**config.mk**
```make
export PLATFORM = asap7
export DESIGN_NAME = router_ingress_fifo
export DESIGN_NICKNAME = d
export VERILOG_FILES = /design/src/rtl/router_ingress_fifo.sv
export SDC_FILE = /design/constraint.sdc
export NUM_CORES = 1
export LEC_CHECK = 0
export BUFFER_PORTS_ARGS = -buffer_cell BUFx4_ASAP7_75t_R
export CAP_MARGIN = 10
export CELL_PAD_IN_SITES_DETAIL_PLACEMENT = 1
export CELL_PAD_IN_SITES_GLOBAL_PLACEMENT = 1
export CORE_MARGIN = 1.2
export CORE_UTILIZATION = 46
export CORNER = TC
export CTS_BUF_LIST = BUFx4_ASAP7_75t_R
export DETAILED_ROUTE_END_ITERATION = 12
export PLACE_DENSITY_LB_ADDON = 0.1
export SLEW_MARGIN = 25
export SYNTH_ARGS = -nofsm -noshare
export SYNTH_HDL_FRONTEND = slang
export SYNTH_SLANG_ARGS = --single-unit
```
**constraint.sdc**
```tcl
# times in ps, capacitances in fF
create_clock -name clk -period 292 [get_ports clk]
set_input_delay 29.2 -clock clk [delete_from_list [all_inputs] [get_ports clk]]
set_output_delay 29.2 -clock clk [all_outputs]
set_load 5 [all_outputs]
```
**src/rtl/router_ingress_fifo.sv**
```systemverilog
// Ingress queue in front of the 4-way router. Buffers {addr, data} words in a
// circular buffer and issues one per cycle on rd_ready as a registered
// din/din_en/addr triple. Writes that arrive while full (with no pop) are
// dropped and counted in a saturating counter.
module router_ingress_fifo #(
    parameter int DATA_WIDTH = 32,
    parameter int DEPTH      = 4,
    parameter int DROP_W     = 8
) (
    input  logic                    clk,
    input  logic                    resetn,
    input  logic                    wr_en,
    input  logic [DATA_WIDTH-1:0]   wr_data,
    input  logic [1:0]              wr_addr,
    input  logic                    rd_ready,
    output logic [DATA_WIDTH-1:0]   out_data,
    output logic                    out_en,
    output logic [1:0]              out_addr,
    output logic                    full,
    output logic                    empty,
    output logic [$clog2(DEPTH):0]  count,
    output logic [DROP_W-1:0]       drop_cnt
);

    localparam int PTR_W   = $clog2(DEPTH);
    localparam int CNT_W   = PTR_W + 1;
    localparam int ENTRY_W = DATA_WIDTH + 2;

    // Saturating increment: holds at all-ones instead of wrapping.
    function automatic logic [DROP_W-1:0] sat_inc(input logic [DROP_W-1:0] v);
        return (&v) ? v : v + DROP_W'(1);
    endfunction

    logic [ENTRY_W-1:0]    mem [DEPTH];
    logic [PTR_W-1:0]      rd_ptr;
    logic [PTR_W-1:0]      wr_ptr;
    logic [CNT_W-1:0]      cnt;
    logic [ENTRY_W-1:0]    head_p0;
    logic                  push;
    logic                  pop;
    logic                  drop;

    logic                  vld_p1;
    logic [DATA_WIDTH-1:0] data_p1;
    logic [1:0]            addr_p1;
    logic [DROP_W-1:0]     drop_cnt_q;

    assign full    = (cnt == CNT_W'(DEPTH));
    assign empty   = (cnt == '0);
    assign head_p0 = mem[rd_ptr];

    // A pop needs a stored entry, so a word written this edge cannot also
    // be popped this edge (no bypass). A full FIFO still accepts a write
    // when the same edge pops, since a slot frees up.
    assign pop  = rd_ready && (cnt != '0);
    assign push = wr_en && (!full || pop);
    assign drop = wr_en && full && !pop;

    // Storage array: payload only, no reset; validity is tracked by the
    // pointers and count, so stale contents are never issued.
    always_ff @(posedge clk) begin
        if (push) begin
            mem[wr_ptr] <= {wr_addr, wr_data};
        end
    end

    // Pointers, occupancy and drop counter.
    always_ff @(posedge clk or negedge resetn) begin
        if (!resetn) begin
            rd_ptr     <= '0;
            wr_ptr     <= '0;
            cnt        <= '0;
            drop_cnt_q <= '0;
        end else begin
            if (push) begin
                wr_ptr <= wr_ptr + PTR_W'(1);
            end
            if (pop) begin
                rd_ptr <= rd_ptr + PTR_W'(1);
            end
            if (push && !pop) begin
                cnt <= cnt + CNT_W'(1);
            end else if (pop && !push) begin
                cnt <= cnt - CNT_W'(1);
            end
            if (drop) begin
                drop_cnt_q <= sat_inc(drop_cnt_q);
            end
        end
    end

    // Output register: loads the head entry on a pop, otherwise drives
    // zeros so the router sees quiet lines when idle.
    always_ff @(posedge clk or negedge resetn) begin
        if (!resetn) begin
            vld_p1  <= 1'b0;
            data_p1 <= '0;
            addr_p1 <= '0;
        end else if (pop) begin
            vld_p1  <= 1'b1;
            data_p1 <= head_p0[DATA_WIDTH-1:0];
            addr_p1 <= head_p0[ENTRY_W-1 -: 2];
        end else begin
            vld_p1  <= 1'b0;
            data_p1 <= '0;
            addr_p1 <= '0;
        end
    end

    assign out_en   = vld_p1;
    assign out_data = data_p1;
    assign out_addr = addr_p1;
    assign count    = cnt;
    assign drop_cnt = drop_cnt_q;

endmodule

```
**asap7_excerpts/config.mk**
```make
# From asap7/config.mk (excerpt)
# A value set with ?= is a default, which the design's own settings replace.
export DONT_USE_CELLS          = *x1p*_ASAP7* *xp*_ASAP7*
export DONT_USE_CELLS          += SDF* ICG*
export IO_PLACER_H             ?= M4
export IO_PLACER_V             ?= M5
export PLACE_DENSITY ?= 0.60
export MIN_ROUTING_LAYER       ?= M2
export MIN_CLK_ROUTING_LAYER   ?= M4
export MAX_ROUTING_LAYER       ?= M7
```
**asap7_excerpts/tech.lef**
```lef
# From asap7/lef/asap7_tech_1x_201209.lef (excerpt)
LAYER M2
  TYPE ROUTING ;
  DIRECTION HORIZONTAL ;
  WIDTH 0.018 ;
  PITCH 0.045 0.036 ;
END M2
LAYER M3
  TYPE ROUTING ;
  DIRECTION VERTICAL ;
  PITCH 0.036 ;
  WIDTH 0.018 ;
END M3
LAYER M4
  TYPE ROUTING ;
  DIRECTION HORIZONTAL ;
  PITCH 0.048 ;
  WIDTH 0.024 ;
END M4
LAYER M5
  TYPE ROUTING ;
  DIRECTION VERTICAL ;
  PITCH 0.048 ;
  WIDTH 0.024 ;
END M5
LAYER M6
  TYPE ROUTING ;
  DIRECTION HORIZONTAL ;
  PITCH 0.064 ;
  WIDTH 0.032 ;
END M6
LAYER M7
  TYPE ROUTING ;
  DIRECTION VERTICAL ;
  PITCH 0.064 ;
  WIDTH 0.032 ;
  TYPE ROUTING ;
  DIRECTION VERTICAL ;
END M7
# From asap7/lef/asap7sc7p5t_28_R_1x_220121a.lef (excerpt)
SITE asap7sc7p5t
  CLASS CORE ;
  SIZE 0.054 BY 0.270 ;
END asap7sc7p5t
```
**asap7_excerpts/setRC.tcl**
```tcl
# From asap7/setRC.tcl (excerpt)
# Resistance in kohm and capacitance in fF, per um of wire. Final timing uses extracted values instead.
set_layer_rc -layer M2 -resistance 4.62311E-02 -capacitance 1.84542E-01
set_layer_rc -layer M3 -resistance 3.63251E-02 -capacitance 1.53955E-01
set_layer_rc -layer M4 -resistance 2.03083E-02 -capacitance 1.89434E-01
set_layer_rc -layer M5 -resistance 1.93005E-02 -capacitance 1.71593E-01
set_layer_rc -layer M6 -resistance 1.18619E-02 -capacitance 1.76146E-01
set_layer_rc -layer M7 -resistance 1.25311E-02 -capacitance 1.47030E-01
set_wire_rc -signal -resistance 3.23151E-02 -capacitance 1.73323E-01
set_wire_rc -clock -resistance 5.13971E-02 -capacitance 1.44549E-01
```
**asap7_excerpts/cells.lib**
```liberty
/* Parts of the Liberty data used for synthesis and timing (excerpt, values as in the source).
   Cells: for some kinds of gate, the type with the most total area after synthesis. It also covers
   part of the worst setup path after synthesis. Delay tables are given for some arcs of that path,
   cut to the rows and columns near its slews and loads. All files have the units and conditions of
   the first. Everything else is left out. */
/* asap7/lib/NLDM/asap7sc7p5t_AO_RVT_TT_nldm_211120.lib.gz */
library (asap7sc7p5t_AO_RVT_TT_nldm_211120) {
  delay_model : table_lookup;
  capacitive_load_unit (1,ff);
  leakage_power_unit : "1pW";
  time_unit : "1ps";
  voltage_unit : "1V";
  nom_temperature : 25;
  nom_voltage : 0.7;
  operating_conditions (PVT_0P7V_25C) {
    process : 1;
    temperature : 25;
    voltage : 0.7;
  }
  cell (AO21x1_ASAP7_75t_R) {
    area : 0.08748;
    leakage_power () {
      value : 121.333;
    }
    pin (Y) {
      direction : output;
      function : "(A1 * A2) + (B)";
      max_capacitance : 46.08;
    }
    pin (A1) {
      direction : input;
      capacitance : 0.556025;
      rise_capacitance : 0.556025;
      fall_capacitance : 0.547479;
    }
    pin (A2) {
      direction : input;
      capacitance : 0.57002;
      rise_capacitance : 0.57002;
      fall_capacitance : 0.56961;
    }
    pin (B) {
      direction : input;
      capacitance : 0.570737;
      rise_capacitance : 0.56451;
      fall_capacitance : 0.570737;
    }
  }
}
/* asap7/lib/NLDM/asap7sc7p5t_OA_RVT_TT_nldm_211120.lib.gz */
library (asap7sc7p5t_OA_RVT_TT_nldm_211120) {
  cell (OA211x2_ASAP7_75t_R) {
    area : 0.11664;
    leakage_power () {
      value : 158.446;
    }
    pin (Y) {
      direction : output;
      function : "(A1 * B * C) + (A2 * B * C)";
      max_capacitance : 92.16;
    }
    pin (A1) {
      direction : input;
      capacitance : 0.488092;
      rise_capacitance : 0.483123;
      fall_capacitance : 0.488092;
    }
    pin (A2) {
      direction : input;
      capacitance : 0.516908;
      rise_capacitance : 0.516651;
      fall_capacitance : 0.516908;
    }
    pin (B) {
      direction : input;
      capacitance : 0.393812;
      rise_capacitance : 0.393812;
      fall_capacitance : 0.387549;
    }
    pin (C) {
      direction : input;
      capacitance : 0.404454;
      rise_capacitance : 0.404454;
      fall_capacitance : 0.395856;
    }
  }
}
/* asap7/lib/NLDM/asap7sc7p5t_SEQ_RVT_TT_nldm_220123.lib */
library (asap7sc7p5t_SEQ_RVT_TT_nldm_220123) {
  lu_table_template (delay_template_7x7) {
    variable_1 : input_net_transition;
    variable_2 : total_output_net_capacitance;
  }
  cell (DFFASRHQNx1_ASAP7_75t_R) {
    area : 0.37908;
    pin (QN) {
      direction : output;
      function : "IQN";
      max_capacitance : 46.08;
      timing () {
        related_pin : "CLK";
        timing_sense : non_unate;
        timing_type : rising_edge;
        cell_fall (delay_template_7x7) {
          index_1 ("5, 10");
          index_2 ("1.44, 2.88");
          values ( \
            "58.133, 67.2161", \
            "59.8579, 68.9454" \
          );
        }
      }
    }
    pin (CLK) {
      direction : input;
      capacitance : 0.462899;
      rise_capacitance : 0.462899;
      fall_capacitance : 0.461096;
    }
    pin (D) {
      direction : input;
      capacitance : 0.561679;
      rise_capacitance : 0.561679;
      fall_capacitance : 0.558755;
    }
    pin (RESETN) {
      direction : input;
      capacitance : 0.73979;
      rise_capacitance : 0.73979;
      fall_capacitance : 0.737324;
    }
    pin (SETN) {
      direction : input;
      capacitance : 1.07945;
      rise_capacitance : 1.07724;
      fall_capacitance : 1.07945;
    }
    ff (IQN,IQNN) {
      clear : "!SETN";
      clocked_on : "CLK";
      next_state : "!D";
      preset : "!RESETN";
    }
  }
  cell (DFFHQNx1_ASAP7_75t_R) {
    area : 0.2916;
    leakage_power () {
      value : 229.737;
    }
    pin (QN) {
      direction : output;
      function : "IQN";
      max_capacitance : 46.08;
    }
    pin (CLK) {
      direction : input;
      capacitance : 0.474736;
      rise_capacitance : 0.474467;
      fall_capacitance : 0.474736;
    }
    pin (D) {
      direction : input;
      capacitance : 0.558822;
      rise_capacitance : 0.558822;
      fall_capacitance : 0.555706;
    }
    ff (IQN,IQNN) {
      clocked_on : "CLK";
      next_state : "!D";
    }
  }
}
/* asap7/lib/NLDM/asap7sc7p5t_SIMPLE_RVT_TT_nldm_211120.lib.gz */
library (asap7sc7p5t_SIMPLE_RVT_TT_nldm_211120) {
  lu_table_template (delay_template_7x7_x1) {
    variable_1 : input_net_transition;
    variable_2 : total_output_net_capacitance;
  }
  cell (NAND2x1_ASAP7_75t_R) {
    area : 0.08748;
    leakage_power () {
      value : 91.2355;
    }
    pin (Y) {
      direction : output;
      function : "(!A) + (!B)";
      max_capacitance : 46.08;
      timing () {
        related_pin : "B";
        timing_sense : negative_unate;
        timing_type : combinational;
        cell_rise (delay_template_7x7_x1) {
          index_1 ("5, 10, 20, 40");
          index_2 ("0.72, 1.44");
          values ( \
            "8.419, 11.4826", \
            "10.162, 13.1686", \
            "13.3084, 16.7799", \
            "17.7759, 22.5123" \
          );
        }
      }
    }
    pin (A) {
      direction : input;
      capacitance : 0.990183;
      rise_capacitance : 0.990183;
      fall_capacitance : 0.953971;
    }
    pin (B) {
      direction : input;
      capacitance : 0.990331;
      rise_capacitance : 0.988843;
      fall_capacitance : 0.990331;
    }
  }
  cell (OR3x1_ASAP7_75t_R) {
    area : 0.08748;
    pin (Y) {
      direction : output;
      function : "(A) + (B) + (C)";
      max_capacitance : 46.08;
      timing () {
        related_pin : "C";
        timing_sense : positive_unate;
        timing_type : combinational;
        cell_fall (delay_template_7x7_x1) {
          index_1 ("20, 40, 80, 160");
          index_2 ("0.72, 1.44");
          values ( \
            "31.1625, 34.7543", \
            "34.8504, 38.4776", \
            "40.131, 43.9123", \
            "47.9471, 51.9898" \
          );
        }
      }
    }
    pin (A) {
      direction : input;
      capacitance : 0.591509;
      rise_capacitance : 0.591509;
      fall_capacitance : 0.589412;
    }
    pin (B) {
      direction : input;
      capacitance : 0.553062;
      rise_capacitance : 0.541743;
      fall_capacitance : 0.553062;
    }
    pin (C) {
      direction : input;
      capacitance : 0.553348;
      rise_capacitance : 0.540973;
      fall_capacitance : 0.553348;
    }
  }
  cell (OR4x1_ASAP7_75t_R) {
    area : 0.10206;
    pin (Y) {
      direction : output;
      function : "(A) + (B) + (C) + (D)";
      max_capacitance : 46.08;
      timing () {
        related_pin : "C";
        timing_sense : positive_unate;
        timing_type : combinational;
        cell_fall (delay_template_7x7_x1) {
          index_1 ("20, 40");
          index_2 ("1.44, 2.88, 5.76");
          values ( \
            "43.1296, 49.7185, 60.7637", \
            "46.9748, 53.553, 64.5761" \
          );
        }
      }
    }
    pin (A) {
      direction : input;
      capacitance : 0.596175;
      rise_capacitance : 0.596175;
      fall_capacitance : 0.592498;
    }
    pin (B) {
      direction : input;
      capacitance : 0.551855;
      rise_capacitance : 0.541074;
      fall_capacitance : 0.551855;
    }
    pin (C) {
      direction : input;
      capacitance : 0.547777;
      rise_capacitance : 0.537029;
      fall_capacitance : 0.547777;
    }
    pin (D) {
      direction : input;
      capacitance : 0.567232;
      rise_capacitance : 0.554792;
      fall_capacitance : 0.567232;
    }
  }
  cell (OR5x1_ASAP7_75t_R) {
    area : 0.11664;
    pin (Y) {
      direction : output;
      function : "(A) + (B) + (C) + (D) + (E)";
      max_capacitance : 46.08;
      timing () {
        related_pin : "E";
        timing_sense : positive_unate;
        timing_type : combinational;
        cell_fall (delay_template_7x7_x1) {
          index_1 ("20, 40, 80");
          index_2 ("2.88, 5.76");
          values ( \
            "60.2208, 72.0801", \
            "63.4548, 75.3126", \
            "68.4875, 80.4544" \
          );
        }
      }
    }
    pin (A) {
      direction : input;
      capacitance : 0.516661;
      rise_capacitance : 0.516661;
      fall_capacitance : 0.515297;
    }
    pin (B) {
      direction : input;
      capacitance : 0.469667;
      rise_capacitance : 0.458156;
      fall_capacitance : 0.469667;
    }
    pin (C) {
      direction : input;
      capacitance : 0.468006;
      rise_capacitance : 0.456165;
      fall_capacitance : 0.468006;
    }
    pin (D) {
      direction : input;
      capacitance : 0.468636;
      rise_capacitance : 0.457041;
      fall_capacitance : 0.468636;
    }
    pin (E) {
      direction : input;
      capacitance : 0.505944;
      rise_capacitance : 0.493509;
      fall_capacitance : 0.505944;
    }
  }
}
```
# After elaboration in Yosys (flattened, before gate mapping)
# Memory sizes are Yosys's and may differ from the RTL's.
# Index checks and enable logic that the tools add are counted.
classes:
  reduce_logical: 15
  n_eq_ne: 1
  bitwise: 1
  add_sub_neg: 5
  mux: 7
op_table:
  columns: ["op", "count"]
  rows:
  - ["32-bit 2-to-1 mux", 1]
  - ["8-bit by 1-bit adder with 8-bit output, second input constant", 1]
  - ["8-bit AND reduction", 1]
  - ["1-bit logical AND", 6]
  - ["3-bit 2-to-1 mux", 2]
  - ["2-bit by 1-bit adder with 2-bit output, second input constant", 2]
  - ["3-bit by 1-bit adder with 3-bit output, second input constant", 1]
  - ["3-bit == test, second input constant", 1]
  - ["1-bit logical NOT", 3]
  - ["3-bit logical NOT", 1]
  - ["1-bit 2-to-1 mux", 3]
  - ["3-bit nonzero test", 1]
  - ["3-bit by 1-bit subtractor with 3-bit output, second input constant", 1]
  - ["2-bit 2-to-1 mux", 1]
  - ["2-bit AND reduction", 1]
  - ["2-bit nonzero test", 1]
  - ["1-bit logical OR", 1]
  - ["1-bit inverter", 1]
totals:
  word_cells: 37
  reg_bits: 50
  out_inout_bits: 48
  memories: 1
  mem_bits_rw: 136
  inputBits: 38
mem_list:
  columns: ["memory", "depth", "word_bits", "rd", "rd_ports_with_merged_regs", "wr", "line", "source"]
  rows:
  - ["mem", 4, 34, 1, 0, 1, "34", "logic [ENTRY_W-1:0] mem [DEPTH];"]

# Depth between registers and ports, before layout
depth:
  depth_word: 8
  mapped_depth: 7
  depth_no_buf: 4

# Worst setup path after synthesis
# No wires, ideal clock.
synth_timing:
  path_kind: "register to register"
  from: "reg drop_cnt_q[2], in the netlist drop_cnt[2]"
  to: "reg drop_cnt_q[7], in the netlist drop_cnt[7]"
  n_path_buf: 0
  setup_ps: 26.7
  required_ps: 265.3
  t_arrival_ps: 230.1
  slack_ps: 35.2
  synth_period_minus_slack_ps: 256.8
  path_stages_with_launch: 5
  cell_sequence: "DFFASRHQNx1 > OR4x1 > OR5x1 > OR3x1 > NAND2x1"
synth_between:
  elab_chain_len: 3
  elab_cells_between_ends: 4
  cone_classes: "add/sub: 1; bitwise: 1; reduce/logical: 2"
synth_rtl:
  columns: ["element", "line", "source"]
  rows:
  - ["from (decl)", "46", "logic [DROP_W-1:0] drop_cnt_q;"]
  - ["from (signal assigned)", "87", "drop_cnt_q <= sat_inc(drop_cnt_q);"]
  - ["parallel branches: the longest is 3 deep, another holds 8-bit by 1-bit adder with 8-bit output", null, null]
# Parallel ways; which one is timed is not known.
# A chain may end at the register's enable or synchronous reset.

# Worst setup path after layout
layout_timing:
  from: "reg cnt[1], in the netlist count[1]"
  to: "out empty"
layout_between:
  elab_chain_len: 1
layout_rtl:
  columns: ["element", "line", "source"]
  rows:
  - ["from (decl)", "37", "logic [CNT_W-1:0] cnt;"]
  - ["from (signal assigned)", "82", "cnt <= cnt + CNT_W'(1);"]
  - ["from (signal assigned)", "84", "cnt <= cnt - CNT_W'(1);"]
  - ["3-bit logical NOT", "49", "assign empty = (cnt == '0);"]
  - ["to (decl)", "20", "output logic empty,"]
# Every way passes these cells.

# Use of the excerpt's cells after synthesis
synth_cells_by_type:
  columns: ["cell_type", "count", "total_area_um2"]
  rows:
  - ["DFFHQNx1", 136, 39.658]
  - ["DFFASRHQNx1", 50, 18.954]
  - ["OA211x2", 73, 8.515]
  - ["AO21x1", 75, 6.561]
  - ["NAND2x1", 72, 6.299]
  - ["OR3x1", 8, 0.700]
  - ["OR4x1", 4, 0.408]
  - ["OR5x1", 1, 0.117]
  - ["other types (21)", 476, 39.381]
  - ["total", 895, 120.591]

# Cell delays on the worst setup path before layout
# No wires, ideal clock.
synth_launch:
  path_kind: "register to register"
  launch_clk_at_ps: 0.0
synth_arcs:
  columns: ["cell_type", "arc", "edges", "input_slew_ps", "output_load_fF", "cell_delay_ps"]
  rows:
  - ["DFFASRHQNx1", "CLK -> QN", "rise -> fall", 0.0, 2.69, 64.3]
  - ["OR4x1", "C -> Y", "fall -> fall", 36.8, 2.63, 51.8]
  - ["OR5x1", "E -> Y", "fall -> fall", 27.3, 4.23, 67.0]
  - ["OR3x1", "C -> Y", "fall -> fall", 40.4, 0.99, 36.3]
  - ["NAND2x1", "B -> Y", "fall -> rise", 14.2, 0.56, 10.8]
synth_capture:
  t_arrival_ps: 230.1
  required_ps: 265.3
  slack_ps: 35.2

==> flow_summary.toml <==
[timing]
fin_skew_ps = 5.91
rsz0062_at_grt = "false"
setup_viol = 0
period_minus_slack_ps = 279
worst_slack_ps = 12.5
period_share_pct = 95.7
timing.fmax_ghz = 3.58
worst_slew_pin_slew_ps = 173
timing.hold.ws_ps = 4.07
setup_tns_ps = 0
hold_violations = 0
drv_slew = 0
slew_headroom_pct = 46.1

[placed_design]
gp_congestion = 0.528
dp_hpwl_um = 1530
placedCellCount = 1111
port_buffers = 85
dp_slack_ps = 27.3

[logic_synthesis]
syn_area_um2 = 121
syn_avg_cell_area_um2 = 0.135
synthTopCellsByArea = "DFFHQNx1 33%, DFFASRHQNx1 16%, OA211x2 7.1%"
seq_area_frac_synth_pct = 48.6
synth-seq-cells = 186
yosysWarnings = 1
synth_top_area_share_pct = 32.9
synth_cell_types = 29
yosys.area.top_type = "DFFHQNx1"
syn_inst = 895

[global_route]
grt_pass1_wl_um = 3960
busiest_layer = "M2"
use_m2_pct = 21.1
grt_util_m4_pct = 1.87
grt_max_degree = 70
grt_pass1_vias = 7873
overflow = 0
m3_usage_pct = 18.2
gr-usage-all-layers_pct = 8.90

[floorplanning]
die-height_um = 18.6
die_x_um = 18.6
core_region_area_um2 = 257
die_area_um2 = 346
rows = 59
start_util_pct = 46.9
ios = 86

[critical_path]
required_ps = 263
critPathMaxFanout = 7
path_class = "register to output pin"
startpoint = "count[1]"
critPathLaunchType = "register"
arrival_ps = 250
reg2reg_to = "wr_ptr[1]"
r2r_slack_ps = 21
rr_worst_depth = 5
crit_end = "empty"
reg2reg_from = "count[0]"
setup.worst_path.end_class = "output pin"

[layout]
n_fill_cell = 1807
instances_no_fill = 1228
mostFrequentLayoutCells = "138 x INVx1, 136 x DFFHQNx1, 102 x BUFx4"
syn2layout_area_growth_pct = 18.4
fin_nets = 1135
antenna_cells = 0
layout_commonest_cell = "INVx1"
layout-drive-gt1-share_pct = 41.2

[cts]
clk_pin_slew_worst_paths_ps = 32
clock_sink_count = 186
htreeDepth = 4
cts_resized = 0
cts.path.max_buffers = 2
cts_tree = "done"
clk_latency_ps = 80
cts_buffers = 17
root_buffer = "BUFx4"

[power]
leakage_uw = 0.117
power_density_mw_per_mm2 = 26200
peakVddDrop_uv = 8620

[detailed_routing]
avgViaCountPerCell = 6.80
drtAntennaViolNets = 0
drt-initial-drc-count = 179
drt-pass1-iter-count = 4
wl_per_cell_um = 2.04
num_vias = 8350
wirelength_um = 2510
drc_errors = 0

[status]
status = "finished, final reports clean"

[job]
drv_cap = 0

[worst_hold_path]
hold_path.class = "input pin to async pin"
[cell usage after synthesis, drive strengths merged]
cell type  instances
OR4                4
DFFASRHQN         50
AND3              38
OA22               1
AO21             138
OA21              40
DFFHQN           136
NOR2              40
AND5               2
OAI21              2
TIEHI              1
BUF               65
AND2              35
INV              140
AOI22              1
OR5                1
XNOR2              6
OR3                8
AOI21             36
OA211             73
OR2                3
NAND2             75
[kinds of logic (layout without fill, tap and decap cells)]
kind of cell              count (synthesis)  count (layout)  synth area share [%]
AOI/OAI and AO/OA                       291             291                  25.1
and+or+nand+nor                         206             206                  15.3
buffers and inverters                   205             371                  10.1
DFF                                     186             186                  48.6
xor gates and xnor gates                  6               6                 0.798
other                                     1              50                0.0363
[layout make-up]
class                   count  area [um^2]  area share, %
tie cells                  50         2.19           1.53
clock inverters            15         2.86           2.00
multi-input cells         503         49.8           34.9
flip-flops and latches    186         58.6           41.0
repair buffers            199         18.0           12.6
well taps                 118         3.44           2.41
clock buffers              17         1.74           1.22
inverters                 140         6.15           4.31
[how the worst min path moves through the flow]
| stage | start | endpoint | slack [ps] | cells after the start |
|---|---|---|---|---|
| 4_1_cts | wr_data[27] | mem[2][27] | 1 | 4 |
| 3_5_place_dp | resetn | drop_cnt[2] | 59 | 1 |
| 2_1_floorplan | resetn | count[0] | 8 | 0 |
| 3_3_place_gp | resetn | drop_cnt[2] | 59 | 1 |
| 6_report | resetn | drop_cnt[2] | 4 | 3 |
| 5_1_grt | wr_data[20] | mem[2][20] | 0.2 | 4 |
[per-stage QoR]
stage               cell area (um^2)  total power (uW)  util, %
floorplan                        123              3040        -
finish                           143              3740     55.5
CTS                              142              3750     55.2
detailed placement               132              3320     51.3
global placement                 132              3300     51.3
global route                     143              3880     55.5
[repair_timing]
| item | 4_1_cts | 5_1_grt |
|---|---|---|
| endpoints found under the setup margin | 1 | 0 |
| setup buffers | 2 | 0 |
| endpoints found under the hold margin | 187 | 12 |
| hold buffers | 71 | 12 |
[worst max-delay path: stages, from the launching register on]
cell and delay [ps]:
DFFASRHQNx1 72, BUFx3 31, AND3x1 34, BUFx4 34
[metal layers]
| layer | routed length, um | share of wire, % |
|---|---|---|
| M2 | 1080 | 43 |
| M3 | 1220 | 48 |
| M4 | 149 | 5.9 |
| M5 | 57 | 2.3 |
| M6 | 0 | 0 |
| M7 | 0 | 0 |
[state kept, by name, summed over array words and instances (netlist names)]
name	cells
count	3
drop_cnt	8
mem	136
out_addr	2
out_data	32
out_en	1
rd_ptr	2
wr_ptr	2
[power breakdown]
group / internal, uW / leakage (uW) / switching [uW]
clock: 140 / 0.00408 / 302
sequential: 1330 / 0.0392 / 202
combinational: 878 / 0.0733 / 881
total: 2350 / 0.117 / 1380
Note: power is estimated with default switching activity, not from simulation.
